==> src/rtl/serial_tx_sched_pkg.sv <==
// Shared types and constants for the serial transmit scheduler.
package serial_pkg;

    localparam int unsigned MIN_WIDTH = 2;

    // Scheduler phases: waiting for a word, shifting a frame, idle gap.
    typedef enum logic [1:0] {
        ST_IDLE  = 2'd0,
        ST_SHIFT = 2'd1,
        ST_GAP   = 2'd2
    } state_e;

    // Requester index (0 or 1).
    typedef logic req_id_t;

    // Counter width able to hold n-1 down to 0; never narrower than one bit.
    function automatic int unsigned cnt_width(input int unsigned n);
        return (n > 1) ? $clog2(n) : 1;
    endfunction

endpackage

==> src/rtl/serial_tx_sched_if.sv <==
// Requester handshakes and serial-side status of the transmit scheduler.
interface serial_tx_sched_if #(
    parameter int unsigned WIDTH = 8
);
    import serial_pkg::*;

    logic             req0_valid;
    logic [WIDTH-1:0] req0_data;
    logic             req0_ready;
    logic             req1_valid;
    logic [WIDTH-1:0] req1_data;
    logic             req1_ready;
    logic             sout;
    logic             frame;
    logic             done;
    logic             busy;
    req_id_t          grant_id;

    // Producer / observer side.
    modport master (
        output req0_valid, req0_data, req1_valid, req1_data,
        input  req0_ready, req1_ready, sout, frame, done, busy, grant_id
    );

    // Scheduler side.
    modport slave (
        input  req0_valid, req0_data, req1_valid, req1_data,
        output req0_ready, req1_ready, sout, frame, done, busy, grant_id
    );

endinterface

==> src/rtl/serial_tx_sched_piso.sv <==
// Parallel-in / serial-out shift register, MSB first; load wins over shift.
module piso_shift #(
    parameter int unsigned WIDTH = 8
) (
    input  logic             clk,
    input  logic             reset,
    input  logic             load,
    input  logic             shift,
    input  logic [WIDTH-1:0] din,
    output logic             sout
);

    logic [WIDTH-1:0] shreg_q;
    logic [WIDTH-1:0] shreg_d;

    // Next register contents: parallel load, left shift with zero fill, or hold.
    always_comb begin
        shreg_d = shreg_q;
        if (load) begin
            shreg_d = din;
        end else if (shift) begin
            shreg_d = {shreg_q[WIDTH-2:0], 1'b0};
        end
    end

    // Register with asynchronous clear.
    always_ff @(posedge clk or posedge reset) begin
        if (reset) begin
            shreg_q <= '0;
        end else begin
            shreg_q <= shreg_d;
        end
    end

    assign sout = shreg_q[WIDTH-1];

endmodule

==> src/rtl/serial_tx_sched.sv <==
// Two-requester round-robin transmit scheduler driving one MSB-first serial line.
module serial_tx_sched
    import serial_pkg::*;
#(
    parameter int unsigned WIDTH = 8,
    parameter int unsigned GAP   = 1
) (
    input  logic             clk,
    input  logic             reset,
    serial_tx_sched_if.slave bus
);

    localparam int unsigned CNT_W  = cnt_width(WIDTH);
    localparam int unsigned GCNT_W = cnt_width(GAP + 1);

    state_e            state_q;
    state_e            state_d;
    logic [CNT_W-1:0]  bit_cnt_q;
    logic [CNT_W-1:0]  bit_cnt_d;
    logic [GCNT_W-1:0] gap_cnt_q;
    logic [GCNT_W-1:0] gap_cnt_d;
    req_id_t           last_grant_q;
    req_id_t           last_grant_d;
    req_id_t           grant_id_q;
    req_id_t           grant_id_d;

    logic             grant0;
    logic             grant1;
    logic             xfer0;
    logic             xfer1;
    logic             xfer;
    logic             shift_en;
    logic             shift_out;
    logic [WIDTH-1:0] load_data;

    // Round-robin arbitration: under contention the requester not granted last wins.
    always_comb begin
        grant0 = bus.req0_valid && (!bus.req1_valid || (last_grant_q == 1'b1));
        grant1 = bus.req1_valid && (!bus.req0_valid || (last_grant_q == 1'b0));
    end

    assign bus.req0_ready = (state_q == ST_IDLE) && grant0 && !reset;
    assign bus.req1_ready = (state_q == ST_IDLE) && grant1 && !reset;

    // Handshake completion and word selection for the shift register.
    always_comb begin
        xfer0     = bus.req0_valid && bus.req0_ready;
        xfer1     = bus.req1_valid && bus.req1_ready;
        xfer      = xfer0 || xfer1;
        load_data = xfer1 ? bus.req1_data : bus.req0_data;
        shift_en  = (state_q == ST_SHIFT);
    end

    // Next-state logic: accept in IDLE, count frame bits, then count gap cycles.
    always_comb begin
        state_d      = state_q;
        bit_cnt_d    = bit_cnt_q;
        gap_cnt_d    = gap_cnt_q;
        last_grant_d = last_grant_q;
        grant_id_d   = grant_id_q;
        unique case (state_q)
            ST_IDLE: begin
                if (xfer) begin
                    state_d      = ST_SHIFT;
                    bit_cnt_d    = CNT_W'(WIDTH - 1);
                    last_grant_d = xfer1;
                    grant_id_d   = xfer1;
                end
            end
            ST_SHIFT: begin
                if (bit_cnt_q == '0) begin
                    if (GAP > 0) begin
                        state_d   = ST_GAP;
                        gap_cnt_d = GCNT_W'(GAP - 1);
                    end else begin
                        state_d = ST_IDLE;
                    end
                end else begin
                    bit_cnt_d = bit_cnt_q - CNT_W'(1);
                end
            end
            ST_GAP: begin
                if (gap_cnt_q == '0) begin
                    state_d = ST_IDLE;
                end else begin
                    gap_cnt_d = gap_cnt_q - GCNT_W'(1);
                end
            end
            default: begin
                state_d = ST_IDLE;
            end
        endcase
    end

    // State and counters; reset aborts any frame and re-arms req0 for first contention.
    always_ff @(posedge clk or posedge reset) begin
        if (reset) begin
            state_q      <= ST_IDLE;
            bit_cnt_q    <= '0;
            gap_cnt_q    <= '0;
            last_grant_q <= 1'b1;
            grant_id_q   <= 1'b0;
        end else begin
            state_q      <= state_d;
            bit_cnt_q    <= bit_cnt_d;
            gap_cnt_q    <= gap_cnt_d;
            last_grant_q <= last_grant_d;
            grant_id_q   <= grant_id_d;
        end
    end

    piso_shift #(
        .WIDTH (WIDTH)
    ) u_piso (
        .clk   (clk),
        .reset (reset),
        .load  (xfer),
        .shift (shift_en),
        .din   (load_data),
        .sout  (shift_out)
    );

    // Serial-side status decoded purely from registered state.
    assign bus.frame    = (state_q == ST_SHIFT);
    assign bus.done     = (state_q == ST_SHIFT) && (bit_cnt_q == '0);
    assign bus.busy     = (state_q != ST_IDLE);
    assign bus.sout     = shift_out && (state_q == ST_SHIFT);
    assign bus.grant_id = grant_id_q;

endmodule

==> src/flat_wrapper.sv <==
// flat-port wrapper written by rule: the top's interface ports become plain ports
module serial_tx_sched_flat import serial_pkg::*;
#(
    parameter int unsigned WIDTH = 8,
    parameter int unsigned GAP   = 1
)
  (clk, reset, bus_req0_valid, bus_req0_data, bus_req1_valid, bus_req1_data, bus_req0_ready, bus_req1_ready, bus_sout, bus_frame, bus_done, bus_busy, bus_grant_id);
  serial_tx_sched_if #(.WIDTH(WIDTH)) bus_i ();
  input  logic clk;
  input  logic reset;
  input wire logic [$bits(bus_i.req0_valid)-1:0] bus_req0_valid;
  input wire logic [$bits(bus_i.req0_data)-1:0] bus_req0_data;
  input wire logic [$bits(bus_i.req1_valid)-1:0] bus_req1_valid;
  input wire logic [$bits(bus_i.req1_data)-1:0] bus_req1_data;
  output wire logic [$bits(bus_i.req0_ready)-1:0] bus_req0_ready;
  output wire logic [$bits(bus_i.req1_ready)-1:0] bus_req1_ready;
  output wire logic [$bits(bus_i.sout)-1:0] bus_sout;
  output wire logic [$bits(bus_i.frame)-1:0] bus_frame;
  output wire logic [$bits(bus_i.done)-1:0] bus_done;
  output wire logic [$bits(bus_i.busy)-1:0] bus_busy;
  output wire logic [$bits(bus_i.grant_id)-1:0] bus_grant_id;
  assign bus_i.req0_valid = bus_req0_valid;
  assign bus_i.req0_data = bus_req0_data;
  assign bus_i.req1_valid = bus_req1_valid;
  assign bus_i.req1_data = bus_req1_data;
  assign bus_req0_ready = bus_i.req0_ready;
  assign bus_req1_ready = bus_i.req1_ready;
  assign bus_sout = bus_i.sout;
  assign bus_frame = bus_i.frame;
  assign bus_done = bus_i.done;
  assign bus_busy = bus_i.busy;
  assign bus_grant_id = bus_i.grant_id;
  serial_tx_sched #(.WIDTH(WIDTH), .GAP(GAP)) u_core (.clk(clk), .reset(reset), .bus(bus_i));
endmodule
==> config.mk <==
export PLATFORM = asap7
export DESIGN_NAME = serial_tx_sched_flat
export DESIGN_NICKNAME = d
export VERILOG_FILES = /design/src/rtl/serial_tx_sched_pkg.sv /design/src/rtl/serial_tx_sched_if.sv /design/src/rtl/serial_tx_sched_piso.sv /design/src/rtl/serial_tx_sched.sv /design/src/flat_wrapper.sv
export SDC_FILE = /design/constraint.sdc
export NUM_CORES = 1
export LEC_CHECK = 0
export BUFFER_PORTS_ARGS = -buffer_cell BUFx4_ASAP7_75t_R
export CORE_UTILIZATION = 52
export CORNER = BC
export DETAILED_ROUTE_END_ITERATION = 16
export PLACE_DENSITY = 0.8
export RECOVER_POWER = 25
export SYNTH_ARGS = -nofsm -noshare
export SYNTH_HDL_FRONTEND = slang
export SYNTH_SLANG_ARGS = --single-unit
==> constraint.sdc <==
# times in ps, capacitances in fF
create_clock -name clk -period 220 [get_ports clk]
set_input_delay 44 -clock clk [delete_from_list [all_inputs] [get_ports clk]]
set_output_delay 44 -clock clk [all_outputs]
set_load 0.5 [all_outputs]
Word level (Yosys, flattened, before mapping) --
Index checks and enable logic that the tools add are counted.
Word-level totals: register bits 16, input bits 20, output and inout bits 7, word-level logic and storage cells 54
Cells by class: muxes and demuxes 13, bitwise gates (word level) 1, add/subtract/negate cells 2, equality and inequality tests 6, reductions and logical operators 26
Operator list (count):
- $mux W8 | 3
- $logic_and A1 B1 Y1 | 10
- $reduce_bool A2 Y1 | 4
- $mux W2 | 3
- $mux W3 | 2
- $ne A2 B2 Y1 const B | 3
- $pmux W2 S3 | 1
- $pmux W3 S2 | 1
- $reduce_and A3 Y1 | 2
- $reduce_and A2 Y1 | 2
- $logic_not A1 Y1 | 3
- $logic_not A3 Y1 | 1
- $logic_or A1 B1 Y1 | 3
- $sub A3 B1 Y3 const B | 1
- $eq A2 B1 Y1 const B | 1
- $eq A2 B2 Y1 const B | 1
- $logic_not A2 Y1 | 1
- $mux W1 | 2
- $ne A2 B1 Y1 const B | 1
- $pmux W1 S2 | 1
- $not A1 Y1 | 1
- $sub A1 B1 Y1 const B | 1

Depth between registers and ports, before layout --
Gate-level depths: netlist (run 1).
word-level depth 9, mapped depth 7, depth with buffers taken out 5

Hierarchy --
A second synthesis (run 1) with hierarchy kept.
Second synthesis, totals: cells, all modules 103, area, all modules 13.880 µm²
Modules (own cells, without submodules):
- serial_tx_sched | times used 1, area each 7.611 µm², sequential area each 2.654 µm², cells an instance 60
- piso_shift | times used 1, area each 6.269 µm², sequential area each 3.033 µm², cells an instance 43

Worst setup path after synthesis (run 1) --
OpenSTA, ideal clock, no wires.
kind input to output, from input port reset, to output port bus_req0_ready, path buffers 1, path slack 37.8 ps, stages on the path 3, arrival 138.2 ps, data required time 176.0 ps, cell sequence INVx1 AND5x1 BUFx3
Between the ends: cells in the longest elaborated chain, start to end 2
RTL lines:
- from (decl) | RTL line flat_wrapper.sv:10 | input logic reset;
- $logic_not A1 Y1 | RTL line serial_tx_sched.sv:42 | assign bus.req0_ready = (state_q == ST_IDLE) && grant0 && !reset;
- $logic_and A1 B1 Y1 | RTL line serial_tx_sched.sv:42
- to (decl) | RTL line flat_wrapper.sv:15 | output wire logic [$bits(bus_i.req0_ready)-1:0] bus_req0_ready;
No other way between the ends.

Final worst setup path (run 1) --
from register u_core.state_q[1], to output port bus_req1_ready
Between the ends: cells in the longest elaborated chain, start to end 3
RTL lines:
- from (decl) | RTL line serial_tx_sched.sv:16 | state_e state_q;
- from (signal assigned) | RTL line serial_tx_sched.sv:104 | state_q <= state_d;
- $logic_not A2 Y1 | RTL line serial_tx_sched.sv:43 | assign bus.req1_ready = (state_q == ST_IDLE) && grant1 && !reset;
- $logic_and A1 B1 Y1 (2 in a row) | RTL line serial_tx_sched.sv:43
- to (decl) | RTL line flat_wrapper.sv:16 | output wire logic [$bits(bus_i.req1_ready)-1:0] bus_req1_ready;
No other way between the ends.

==> results of run 1 <==
metal layers:
metal | vias to the layer above | wire length, um | GRT usage (%)
M6 | 0 | 0 | 0
M3 | 59 | 110 | 11.8
M4 | 13 | 26 | 3.40
M7 | - | 0 | 0
M5 | 0 | 11 | 2.61
M2 | 516 | 85 | 13.1
M1 | 368 | - | -
critical path, cell delays in order (launching register included):
cell                     delay [ps]
DFFASRHQNx1_ASAP7_75t_R          60
NAND2x2_ASAP7_75t_R              19
NOR2x2_ASAP7_75t_R               13
AND2x4_ASAP7_75t_R               21
BUFx4_ASAP7_75t_R                20
stage by stage:
stage	area [um2]	std cells	worst slack (ps)	hold WS, ps	power (uW)
floorplan	13.5	96	37.8	44.8	479
global placement	16.7	156	39.9	48.1	519
detailed placement	16.7	156	36.8	48.5	524
CTS	17.0	160	5.11	27.0	579
global route	17.1	162	4.31	26.2	602
finish	17.1	162	8.85	27.0	581
cells in the mapped netlist, drive strengths merged:
| cell | instances | area, um2 |
|---|---|---|
| AND2 | 2 | 0.233 |
| AND3 | 4 | 0.350 |
| AND5 | 1 | 0.117 |
| AO222 | 7 | 1.22 |
| AO32 | 1 | 0.117 |
| AOI21 | 3 | 0.350 |
| AOI22 | 2 | 0.292 |
| BUF | 6 | 0.904 |
| DFFASRHQN | 15 | 5.69 |
| INV | 10 | 0.467 |
| NAND2 | 3 | 0.321 |
| NOR2 | 4 | 0.408 |
| OA21 | 1 | 0.102 |
| OA211 | 2 | 0.233 |
| OAI21 | 8 | 0.933 |
| OR2 | 2 | 0.175 |
| OR3 | 9 | 0.787 |
| TIEHI | 1 | 0.0437 |
| XOR2 | 1 | 0.160 |
repair_timing:
item | CTS | global route
setup endpoints to repair | 0 | 1
setup buffers | 0 | 2
gates resized for setup | 0 | 0
worst min path at each step:
| stage | startpoint | end | slack (ps) | cells after the start |
|---|---|---|---|---|
| after floorplan | bus_req1_data[0] | u_core.u_piso.shreg_q[0] | 45 | 2 |
| after global placement | u_core.u_piso.shreg_q[0] | u_core.u_piso.shreg_q[0] | 48 | 2 |
| after detailed placement | u_core.u_piso.shreg_q[0] | u_core.u_piso.shreg_q[0] | 48 | 2 |
| after CTS | bus_req1_data[0] | u_core.u_piso.shreg_q[0] | 27 | 3 |
| after global routing | bus_req1_data[0] | u_core.u_piso.shreg_q[0] | 26 | 3 |
| final | bus_req1_data[0] | u_core.u_piso.shreg_q[0] | 27 | 3 |
power groups by stage:
stage          clock (uW)  sequential [uW]  combinational (uW)
2_1_floorplan           0              204                 275
3_3_place_gp            0              215                 305
4_1_cts              57.1              213                 309
5_1_grt              59.7              215                 327
3_5_place_dp            0              216                 308
6_report             56.3              212                 312
cell families (layout without fill, tap and decap cells):
family	after synthesis	after routing	synth area share [%]
buf+inv	16	46	10.6
other cells	1	15	0.339
compound gates	24	24	25.2
flops	15	15	44.1
simple gates	25	25	18.5
xor+xnor	1	1	1.24
final cells by class:
cell class / count / area share, %
clock buffers: 4 / 1.70
multi-input cells: 50 / 33.9
inverters: 10 / 2.73
tie cells: 15 / 3.83
well taps: 36 / 6.13
repair buffers: 32 / 18.5
flip-flops and latches: 15 / 33.2
registers in the layout, summed over array words and instances, names as in the netlist:
name / flops
u_core.u_piso.shreg_q: 8
u_core.bus.grant_id: 1
u_core.state_q: 2
u_core.last_grant_q: 1
u_core.bit_cnt_q: 3
==> impl_summary.md, run 1 <==
Outcome
The run finished with clean final reports.

Yosys
The number of distinct library cells after synthesis is 26. The synthesized area per cell is 0.157 um2. The netlist area before placement is 12.9 um2.

The number of flip-flops and latches in the synthesized netlist is 15. After synthesis, flip-flops and latches occupy 44.1% of the total area. Synthesis handed over a netlist of 82 instances. The Yosys warning count is 1.

Finish
The area of the multi-input gates is 5.80 um2. Summing all flip-flop and latch instances after layout gives 5.69 um2. The layout has 126 filler cells. In the final layout, the share of cells above drive strength 1 is between 40% and 50%. The number of antenna diodes in the final layout is 0.

The most common library cell in the layout ignoring fill and taps is BUFx4_ASAP7_75t_R. The total number of nets in the final design is 147. For this run, the share of the core covered by cells in the final layout is a little under three quarters. The area added between synthesis and finish is 32.7%. In the layout the commonest cells are BUFx4_ASAP7_75t_R, DFFASRHQNx1_ASAP7_75t_R, TIEHIx1_ASAP7_75t_R, OR3x1_ASAP7_75t_R.

GRT
The total global routing overflow is 0. The maximum number of pins on one net before global-route repair is 16. In the global route stage, overall resource usage came out at roughly 6.3%.

The number of global-route vias before repair is 930. The global-route wire length before repair is 399 um.

Placement
The last weighted congestion value of the routability-driven placer is 0.520. In this run the tool buffered the top-level ports with 26 buffer cells. The half-perimeter wire length of the detailed placement result is 185 um.

Floorplan
The core region area is 23.9 um2. In this run the core area contains 18 standard-cell rows. The I/O pin count is 27. The effective utilization at floorplan is 54.0%. Measured along the x axis, the die boundary spans 6.98 um.

The chip height is 6.98 um. The die footprint is between 40 and 50 um2.

Setup path
The critical path starts at u_core.state_q[1]. Data arrives at the worst endpoint at 167 ps. The worst setup path is launched from a register. Counting cells, the worst reg-to-reg path comes to 6. The setup check on the worst reg-to-reg path leaves a slack of 38 ps. The setup path with the least slack is of type register to output port. The capture instance of the worst register-to-register path is u_core.u_piso.shreg_q[0]. The kind of end point of the critical path is an output port. The critical path ends at bus_req1_ready. The worst reg2reg path startpoint is u_core.state_q[0].

The required arrival time at the worst endpoint is 176 ps. The maximum fanout encountered on the critical timing path is 11.

Drt
The via density per instance is slightly below 6. In this run the remaining antenna-violating nets after routing total 0. The average detailed-routed wire length per instance is 1.44 um. Summed over all layers, the routed wires come to 234 um. The detailed-routing iteration count for the pre-antenna-repair pass is 2. The detailed router's first-iteration violation count is 36. Detailed routing inserted a total of between 900 and 1000 vias. The number of remaining DRC errors is 0.

Power and ir drop
The internal power of the cells totals 365 uW. Combinational cells account for 53.8% of the total power. The highest ir drop seen on vdd is between 10 and 15 mV.

For this design the static power due to leakage is 0.00851 uW. The clock share of power is 9.7%. The switching portion of total power is 37.1%. Summed over all nets, the switching power comes to around 220 uW. The total power density per cell area is roughly 34000 nW/um2. Per report_power, the sequential group accounts for 36.5% of the total.

Clock network
CTS built an H-tree with a depth of 1. The longest clock path from root to sink contains 2 buffers. The clock latency reported for the late side of the worst-skew pair is 31 ps. For this design, the CTS-stage hold fixing added 0 buffers.

The clock tree from TritonCTS is done. The clock drives 15 sinks. CTS placed an instance of BUFx2_ASAP7_75t_R at the clock tree root. The clock-pin transition on the worst setup and hold timing paths is 19 ps. The number of buffers inserted during clock tree synthesis is 3.

Timing
Counting I/O delays and the setup requirement, the final critical path takes 211 ps. Setup violations remaining at the end of the flow were counted as 0. The setup TNS is 0 ps. The final-report max-slew violation count is 0. The final hold violation count is 0. The period utilization is 96.0%. For the pin with the worst max-slew slack, the measured transition is 56.5 ps.

The fmax is 4740 MHz. The clock arrives with about 1.8 ps of skew. Setup repair after global routing left no endpoint under its margin. In this run the tightest slew margin relative to its limit is a little over 80%.

Worst hold path
The min-delay analysis places its worst path in the category primary input to register.

Flow run
Across the run, the number of max-cap violations was 0.
Power figures use the tool's default switching activity.
==> run 2: changes to the inputs <==
- ABC_AREA: default -> 1
- CORE_UTILIZATION: 52 -> 54
==> run 2 against run 1 <==
Effect of this change: clock power up 2%; critical path depth up 1; clock-buffer cell count unchanged; routed wire length up 17%; combinational power up 53%; via count up 15%; core utilization up 4.5 points; hold slack better by 1.2 ps; largest power group unchanged.
==> impl_summary.md, run 2 <==
Floorplan
The standard-cell row count is 19. The floorplan step set the die height to between 7 and 8 um. The core region area is roughly 27 um2.

The floorplan step defined a die boundary enclosing 54.6 um2. The initial utilization of the core area, before any placement, comes to 57.3%. The I/O pin count is 27. The die is around 7.4 um wide.

Placement
During placement, the flow inserted port buffers numbering 26. Counting tap cells, the placed design contains a total of ~200 instances. The half-perimeter wire length of the detailed placement result is 209 um. The congestion estimate from routability-driven global placement came to 0.491.

Drt
Dividing the detail-routed wire length by the instance count gives 1.30 um. The residual antenna-violating net count after detailed routing is 0. The top layer reached by signal wires is M5. After detailed routing, the number of vias per cell comes to 5.23. For this block, the initial DRC count from the detailed router was 11.

Detailed routing inserted a total of 1098 vias. The total length of routed wires is ~270 um. The pre-antenna-repair detailed-routing pass consisted of 2 iterations. The M2 layer wirelength in the final routing is 102 um. The M3 layer wire length in the routed design is between 100 and 150 um. In the routed design, unresolved DRC markers number 0. The total M4 wirelength after detailed routing is 28 um.

Finish
The largest registers in the layout are u_core.u_piso.shreg_q x8, u_core.bit_cnt_q x3, u_core.state_q x2. The storage element area is 5.69 um2. Leaving out fill and tap cells, the most frequent cells in the layout are BUFx4_ASAP7_75t_R, INVx1_ASAP7_75t_R, OAI21x1_ASAP7_75t_R, DFFASRHQNx1_ASAP7_75t_R, TIEHIx1_ASAP7_75t_R. Relative to the synthesized area, the layout overhead comes to 33.1%.

Counting flops per register, the top entry is u_core.u_piso.shreg_q. The antenna cell count is 0. The fraction of final layout cells with drive strength greater than 1 is about 36%. The filler cells instantiated in the layout total about 170. The most common library cell in the layout ignoring fill and taps is BUFx4_ASAP7_75t_R. The register with the most flip-flops in the layout has 8 of them. The final cell utilization of the core is about 76%. At the end of the flow, the number of nets in the layout was 193. The multi-input combinational cells in the finished layout cover a total of 8.27 um2. After the flow finishes, the layout carries non-filler instances totaling 210.

Clock network
The largest buffer count on any clock path is 2. Gates resized during post-CTS repair numbered 0. Clock tree synthesis selected as its root buffer the cell BUFx2_ASAP7_75t_R.

The clock tree from TritonCTS is done. CTS built an H-tree with a depth of 1. The cts-stage hold buffer count is 0. The clock-pin transition on the worst setup and hold timing paths is about 20 ps. Clock tree synthesis inserted a total of 3 buffers.

CTS saw 15 sinks. The later pin in the worst-skew pair is clocked with a latency of 32 ps.

Power and ir drop
Summed over all cells, the static leakage comes to 0.0114 uW. Power spread over the standard cell area amounts to 35900 nW/um2. The overall power consumption is 751 uW. Across the VDD grid, the largest voltage drop is between 10 and 15 mV.

GRT
The number of global-route vias before repair is 1136. The first global-routing pass estimated 483 um of wire. The maximum number of pins on one net before global-route repair is 16.

The total global routing overflow is 0. Global routing used 7.11% of the available tracks.

Yosys
The proportion of synthesized flip-flops having asynchronous set or reset is 100%. The cell count after synthesis came out at ~120. The number of flip-flops and latches in the synthesized netlist is 15.

After synthesis, flip-flops and latches occupy 36.2% of the total area. The synthesized netlist occupies a cell area of 15.7 um2. In the synthesized netlist, the cells that appear most often are INVx1_ASAP7_75t_R, DFFASRHQNx1_ASAP7_75t_R, OAI21x1_ASAP7_75t_R. The synthesized area per cell is between 0.1 and 0.15 um2.

The Yosys warning count is 1. The cell with the most instances after synthesis is INVx1_ASAP7_75t_R. The number of distinct library cells after synthesis is 24. The top-area cell type share of the netlist area is 36.2%. The predominant post-synthesis flop cell is DFFASRHQNx1_ASAP7_75t_R. The most area-hungry cell type in the Yosys netlist is DFFASRHQNx1_ASAP7_75t_R. Sorting the synthesized cells by area gives the leading types as DFFASRHQNx1_ASAP7_75t_R, OAI21x1_ASAP7_75t_R, INVx1_ASAP7_75t_R.

Setup path
The critical path class is register to output port. The critical path startpoint category is a register. Along the worst path, the maximum fanout reaches 5.

For the worst setup path, the data required time is approximately 180 ps. The kind of end point of the critical path is an output port. The data arrival time of the worst path is 162 ps.

Timing
Setup repair after global routing left no endpoint under its margin. The worst max-slew margin expressed relative to the limit is 69.4%. After routing, the total negative slack on setup checks comes to 0 ps.

On the final layout, the worst hold slack is 28.1 ps. The final-report max-slew violation count is 0. For the pin with the worst max-slew slack, the measured transition is between 90 and 100 ps. The count of final setup violators is 0. The minimum period implied by the final worst setup slack is ~200 ps. In the finished design, the share of the clock period the worst path needs comes to 93.5%. Derived from the worst setup path, the maximum achievable clock frequency is 4860 MHz. The final hold violation count is 0.

For the final database, setup skew stands at approximately 2.4 ps.

Worst hold path
The worst hold path belongs to the class primary input to register.

Outcome
The flow ran to the end, and the final reports show no timing, DRC or antenna violations.

Flow run
Across the run, the number of max-cap violations was 0.
## run 2: layout make-up
cell class	instances	area share [%]
multi-input combinational	73	39.6
sequential	15	27.2
clock buffer	4	1.40
tie	15	3.14
tap	38	5.30
inverter	30	6.91
timing repair buffer	35	16.5
## run 2: what timing repair did
item,4_1_cts,5_1_grt
setup endpoints to repair,2,1
pin swaps,1,1
setup buffers,5,3
hold endpoints to repair,0,0
## run 2: worst paths after layout
check	startpoint	end	slack (ps)	depth (start not counted)
worst max-delay path	u_core.state_q[0]	bus_done	14	5
worst min-delay path	bus_req1_data[0]	u_core.u_piso.shreg_q[0]	28	3
worst max register to register	u_core.state_q[1]	u_core.u_piso.shreg_q[6]	29	9
worst min register to register	u_core.u_piso.shreg_q[0]	u_core.u_piso.shreg_q[0]	40	1
max in group asynchronous	reset	u_core.last_grant_q	138	2
min in group asynchronous	reset	u_core.u_piso.shreg_q[7]	40	2
## run 2: kinds of logic (layout without fill, tap and decap cells)
family,after synthesis,after routing,synth area share [%]
AOI/OAI and AO/OA,31,31,22.8
xor gates and xnor gates,1,1,1.02
buffers and inverters,32,69,10.9
DFF,15,15,36.2
other,1,15,0.279
and+or+nand+nor,41,41,28.8
## run 2: worst max-delay path: stages, from the launching register on
cell                     delay [ps]
DFFASRHQNx1_ASAP7_75t_R          47
BUFx3_ASAP7_75t_R                20
INVx2_ASAP7_75t_R                 7
AND2x4_ASAP7_75t_R               17
AND4x1_ASAP7_75t_R               21
BUFx4_ASAP7_75t_R                18
## run 2: stage by stage
| step | cell area (um2) | setup slack, ps |
|---|---|---|
| detailed placement | 19.9 | 26.8 |
| CTS | 20.6 | 1.92 |
| floorplan | 16.3 | 47.1 |
| global placement | 19.9 | 28.2 |
| finish | 20.9 | 14.2 |
| global route | 20.9 | 9.28 |
## run 2: report_power, final
| group | switching (uW) | internal (uW) |
|---|---|---|
| sequential | 35.0 | 182 |
| clock | 33.5 | 24.3 |
| combinational | 265 | 212 |
| total | 333 | 418 |
## run 2: per-layer routing
metal / up-vias / GRT usage (%)
M3: 54 / 13.4
M4: 12 / 2.39
M7: - / 0
M6: 0 / 0
M1: 457 / -
M5: 0 / 3.75
M2: 575 / 15.7
==> run 3: changes to the inputs <==
- MAX_ROUTING_LAYER: default -> M5
==> run 3 against run 2 <==
Effect of this change: via count is 0.46% lower; maximum frequency decreased by 0.31%; critical path type unchanged; sequential share of layout area is 0.23 points lower; clock power down 0.9%; non-clock buffer count up 2; critical endpoint unchanged; worst setup slack lost 0.64 ps; combinational power increased by 1%; sequential power is essentially flat.
==> impl_summary.md, run 3 (synthesized netlist as in run 2, its figures left out) <==
Finish
The largest registers in the layout are u_core.u_piso.shreg_q x8, u_core.bit_cnt_q x3, u_core.state_q x2. Leaving out fill and tap cells, the most frequent cells in the layout are BUFx4_ASAP7_75t_R, INVx1_ASAP7_75t_R, OAI21x1_ASAP7_75t_R, DFFASRHQNx1_ASAP7_75t_R, TIEHIx1_ASAP7_75t_R. The register ranked first by flip-flop count is u_core.u_piso.shreg_q.

Leaving out fill and tap cells, the most frequent cell in the layout is BUFx4_ASAP7_75t_R. The register with the most flip-flops in the layout has 8 of them. The antenna cell count is 0.

The post-layout instance count excluding filler cells is 212. The total number of nets in the final design is about 200. The area added between synthesis and finish is 34.2%. Of the cells placed in the final design, the portion with a size suffix greater than 1 is 36.8%.

Clock network
Clock tree synthesis selected as its root buffer the cell BUFx2_ASAP7_75t_R. The clock sink count is 15. The clock tree from TritonCTS is done. The number of buffers inserted during clock tree synthesis is 3.

After clock tree synthesis, the clock-pin slew on the worst setup and hold paths is 20 ps. In this run the number of H-tree levels came out at 1. The clock reaches the later pin of the worst-skew pair after 31 ps.

The number of gates resized after cts is 0. The clock passes through at most 2 buffers.

Drt
The pre-antenna-repair detailed-routing pass consisted of 2 iterations. After detailed routing, the total wire length is 279 um. Dividing the detail-routed wire length by the instance count gives 1.32 um. The residual antenna-violating net count after detailed routing is 0. Using the TritonRoute via totals, the vias-per-cell ratio works out to 5.16.

The final route contains 1093 vias. In this run, the number of DRC markers left after iteration 0 of detailed routing was 20. In the routed design, unresolved DRC markers number 0.

Worst hold path
The startpoint identified for the worst hold timing path is bus_req1_data[0]. The worst hold path belongs to the class primary input to register.

Placement
After detailed placement, the design holds a cell count of about 200. The count of buffers added on input and output ports is 26. At the end of routability-driven placement, the weighted congestion stood at approximately 0.52. After legalization and detailed placement, the total HPWL measured 218 um.

Floorplan
The I/O pin count is 27. From bottom edge to top edge, the die measures 7.39 um. In this run the standard cell core region covers 27.4 um2.

In this run the core area contains 19 standard-cell rows. The die covers 54.6 um2. The chip width is ~7.4 um. The effective utilization at floorplan is 57.3%.

GRT
The total global routing overflow is 0. In the global route stage, overall resource usage came out at a little under a tenth. The number of global-route vias before repair is 1142. The first global-routing pass estimated between 400 and 500 um of wire. Entering global routing, the biggest net connects 16 pins.

Outcome
The run finished with clean final reports.

Timing
The minimum hold slack is roughly 30 ps. Headroom to the max-slew limit came out at 70.7%. The setup TNS is 0 ps. The final hold violation count was 0. Static timing analysis puts the maximum clock frequency at 4840 MHz. The period utilization is between 90% and 100%.

After layout, the minimum clock period comes to 206 ps. Setup repair after global routing left no endpoint under its margin. The count of final setup violators is 0. The transition time of the tightest slew-check pin is roughly 94 ps. The clock arrives with 1.87 ps of skew.

The final-report max-slew violation count is 0.

Power and ir drop
The leakage power figure is 0.0117 uW. For this design the ratio of total power to cell area is 35900 nW/um2. Across the VDD grid, the largest voltage drop is 12.5 mV.

The overall power consumption is 757 uW.

Setup path
STA classifies the critical path startpoint as a register. Data on the critical path is required at its endpoint by 176 ps. The worst setup path is captured at an output port. For the worst setup path, the data arrival time is 162 ps. The critical path class is register to output port. The startpoint identified for the worst register-to-register timing path is u_core.state_q[1].

Tracing the worst setup path back leads to its startpoint at u_core.state_q[0]. Along the worst path, the maximum fanout reaches 5.

Flow run
The tool flagged a number of max-cap violations equal to 0.
-- run 3: final cells by class --
cell class	count	area [um2]
multi-input combinational	73	8.27
inverter	30	1.44
tie	15	0.656
tap	38	1.11
timing repair buffer	37	3.62
clock buffer	4	0.292
fill	151	6.36
sequential	15	5.69
-- run 3: power by group --
group          switching [uW]  leakage, uW  internal [uW]
Combinational             268      0.00972            215
Clock                    33.0     0.000174           24.3
Sequential               34.7      0.00176            182
Total                     336       0.0117            421
-- run 3: critical path, cell delays in order, from the launching register on --
cell,delay (ps)
DFFASRHQNx1_ASAP7_75t_R,47
BUFx3_ASAP7_75t_R,20
INVx2_ASAP7_75t_R,7
AND2x4_ASAP7_75t_R,17
AND4x1_ASAP7_75t_R,21
BUFx4_ASAP7_75t_R,18
-- run 3: repair_timing --
| item | in CTS | in global routing |
|---|---|---|
| pin swaps | 1 | 1 |
| cloned | 0 | 0 |
| hold buffers | 0 | 0 |
| setup buffers | 4 | 6 |
| setup endpoints to repair | 2 | 1 |
-- run 3: routing by layer --
metal	up-vias	global-route usage, %	wire (um)
M4	11	1.20	23
M5	0	2.77	11
M3	62	15.1	138
M1	461	-	-
M6	0	-	0
M2	559	15.6	105
M7	-	-	0
-- run 3: worst paths after layout --
kind                                            endpoint  depth (start not counted)  slack [ps]
max in group asynchronous            u_core.last_grant_q                          2         140
worst min-delay path            u_core.u_piso.shreg_q[0]                          3          29
worst max register to register  u_core.u_piso.shreg_q[5]                          9          29
min in group asynchronous       u_core.u_piso.shreg_q[5]                          2          39
worst max-delay path                            bus_done                          5          14
worst min register to register  u_core.u_piso.shreg_q[0]                          1          41
-- run 3: per-stage QoR --
stage               instance area (um2)  worst slack (ps)  util, %
floorplan                          16.3              47.1        -
global placement                   19.9              27.9     72.6
detailed placement                 19.9              25.4     72.6
CTS                                20.5              1.11     74.9
global route                       21.1              8.28     76.8
finish                             21.1              13.6     76.8
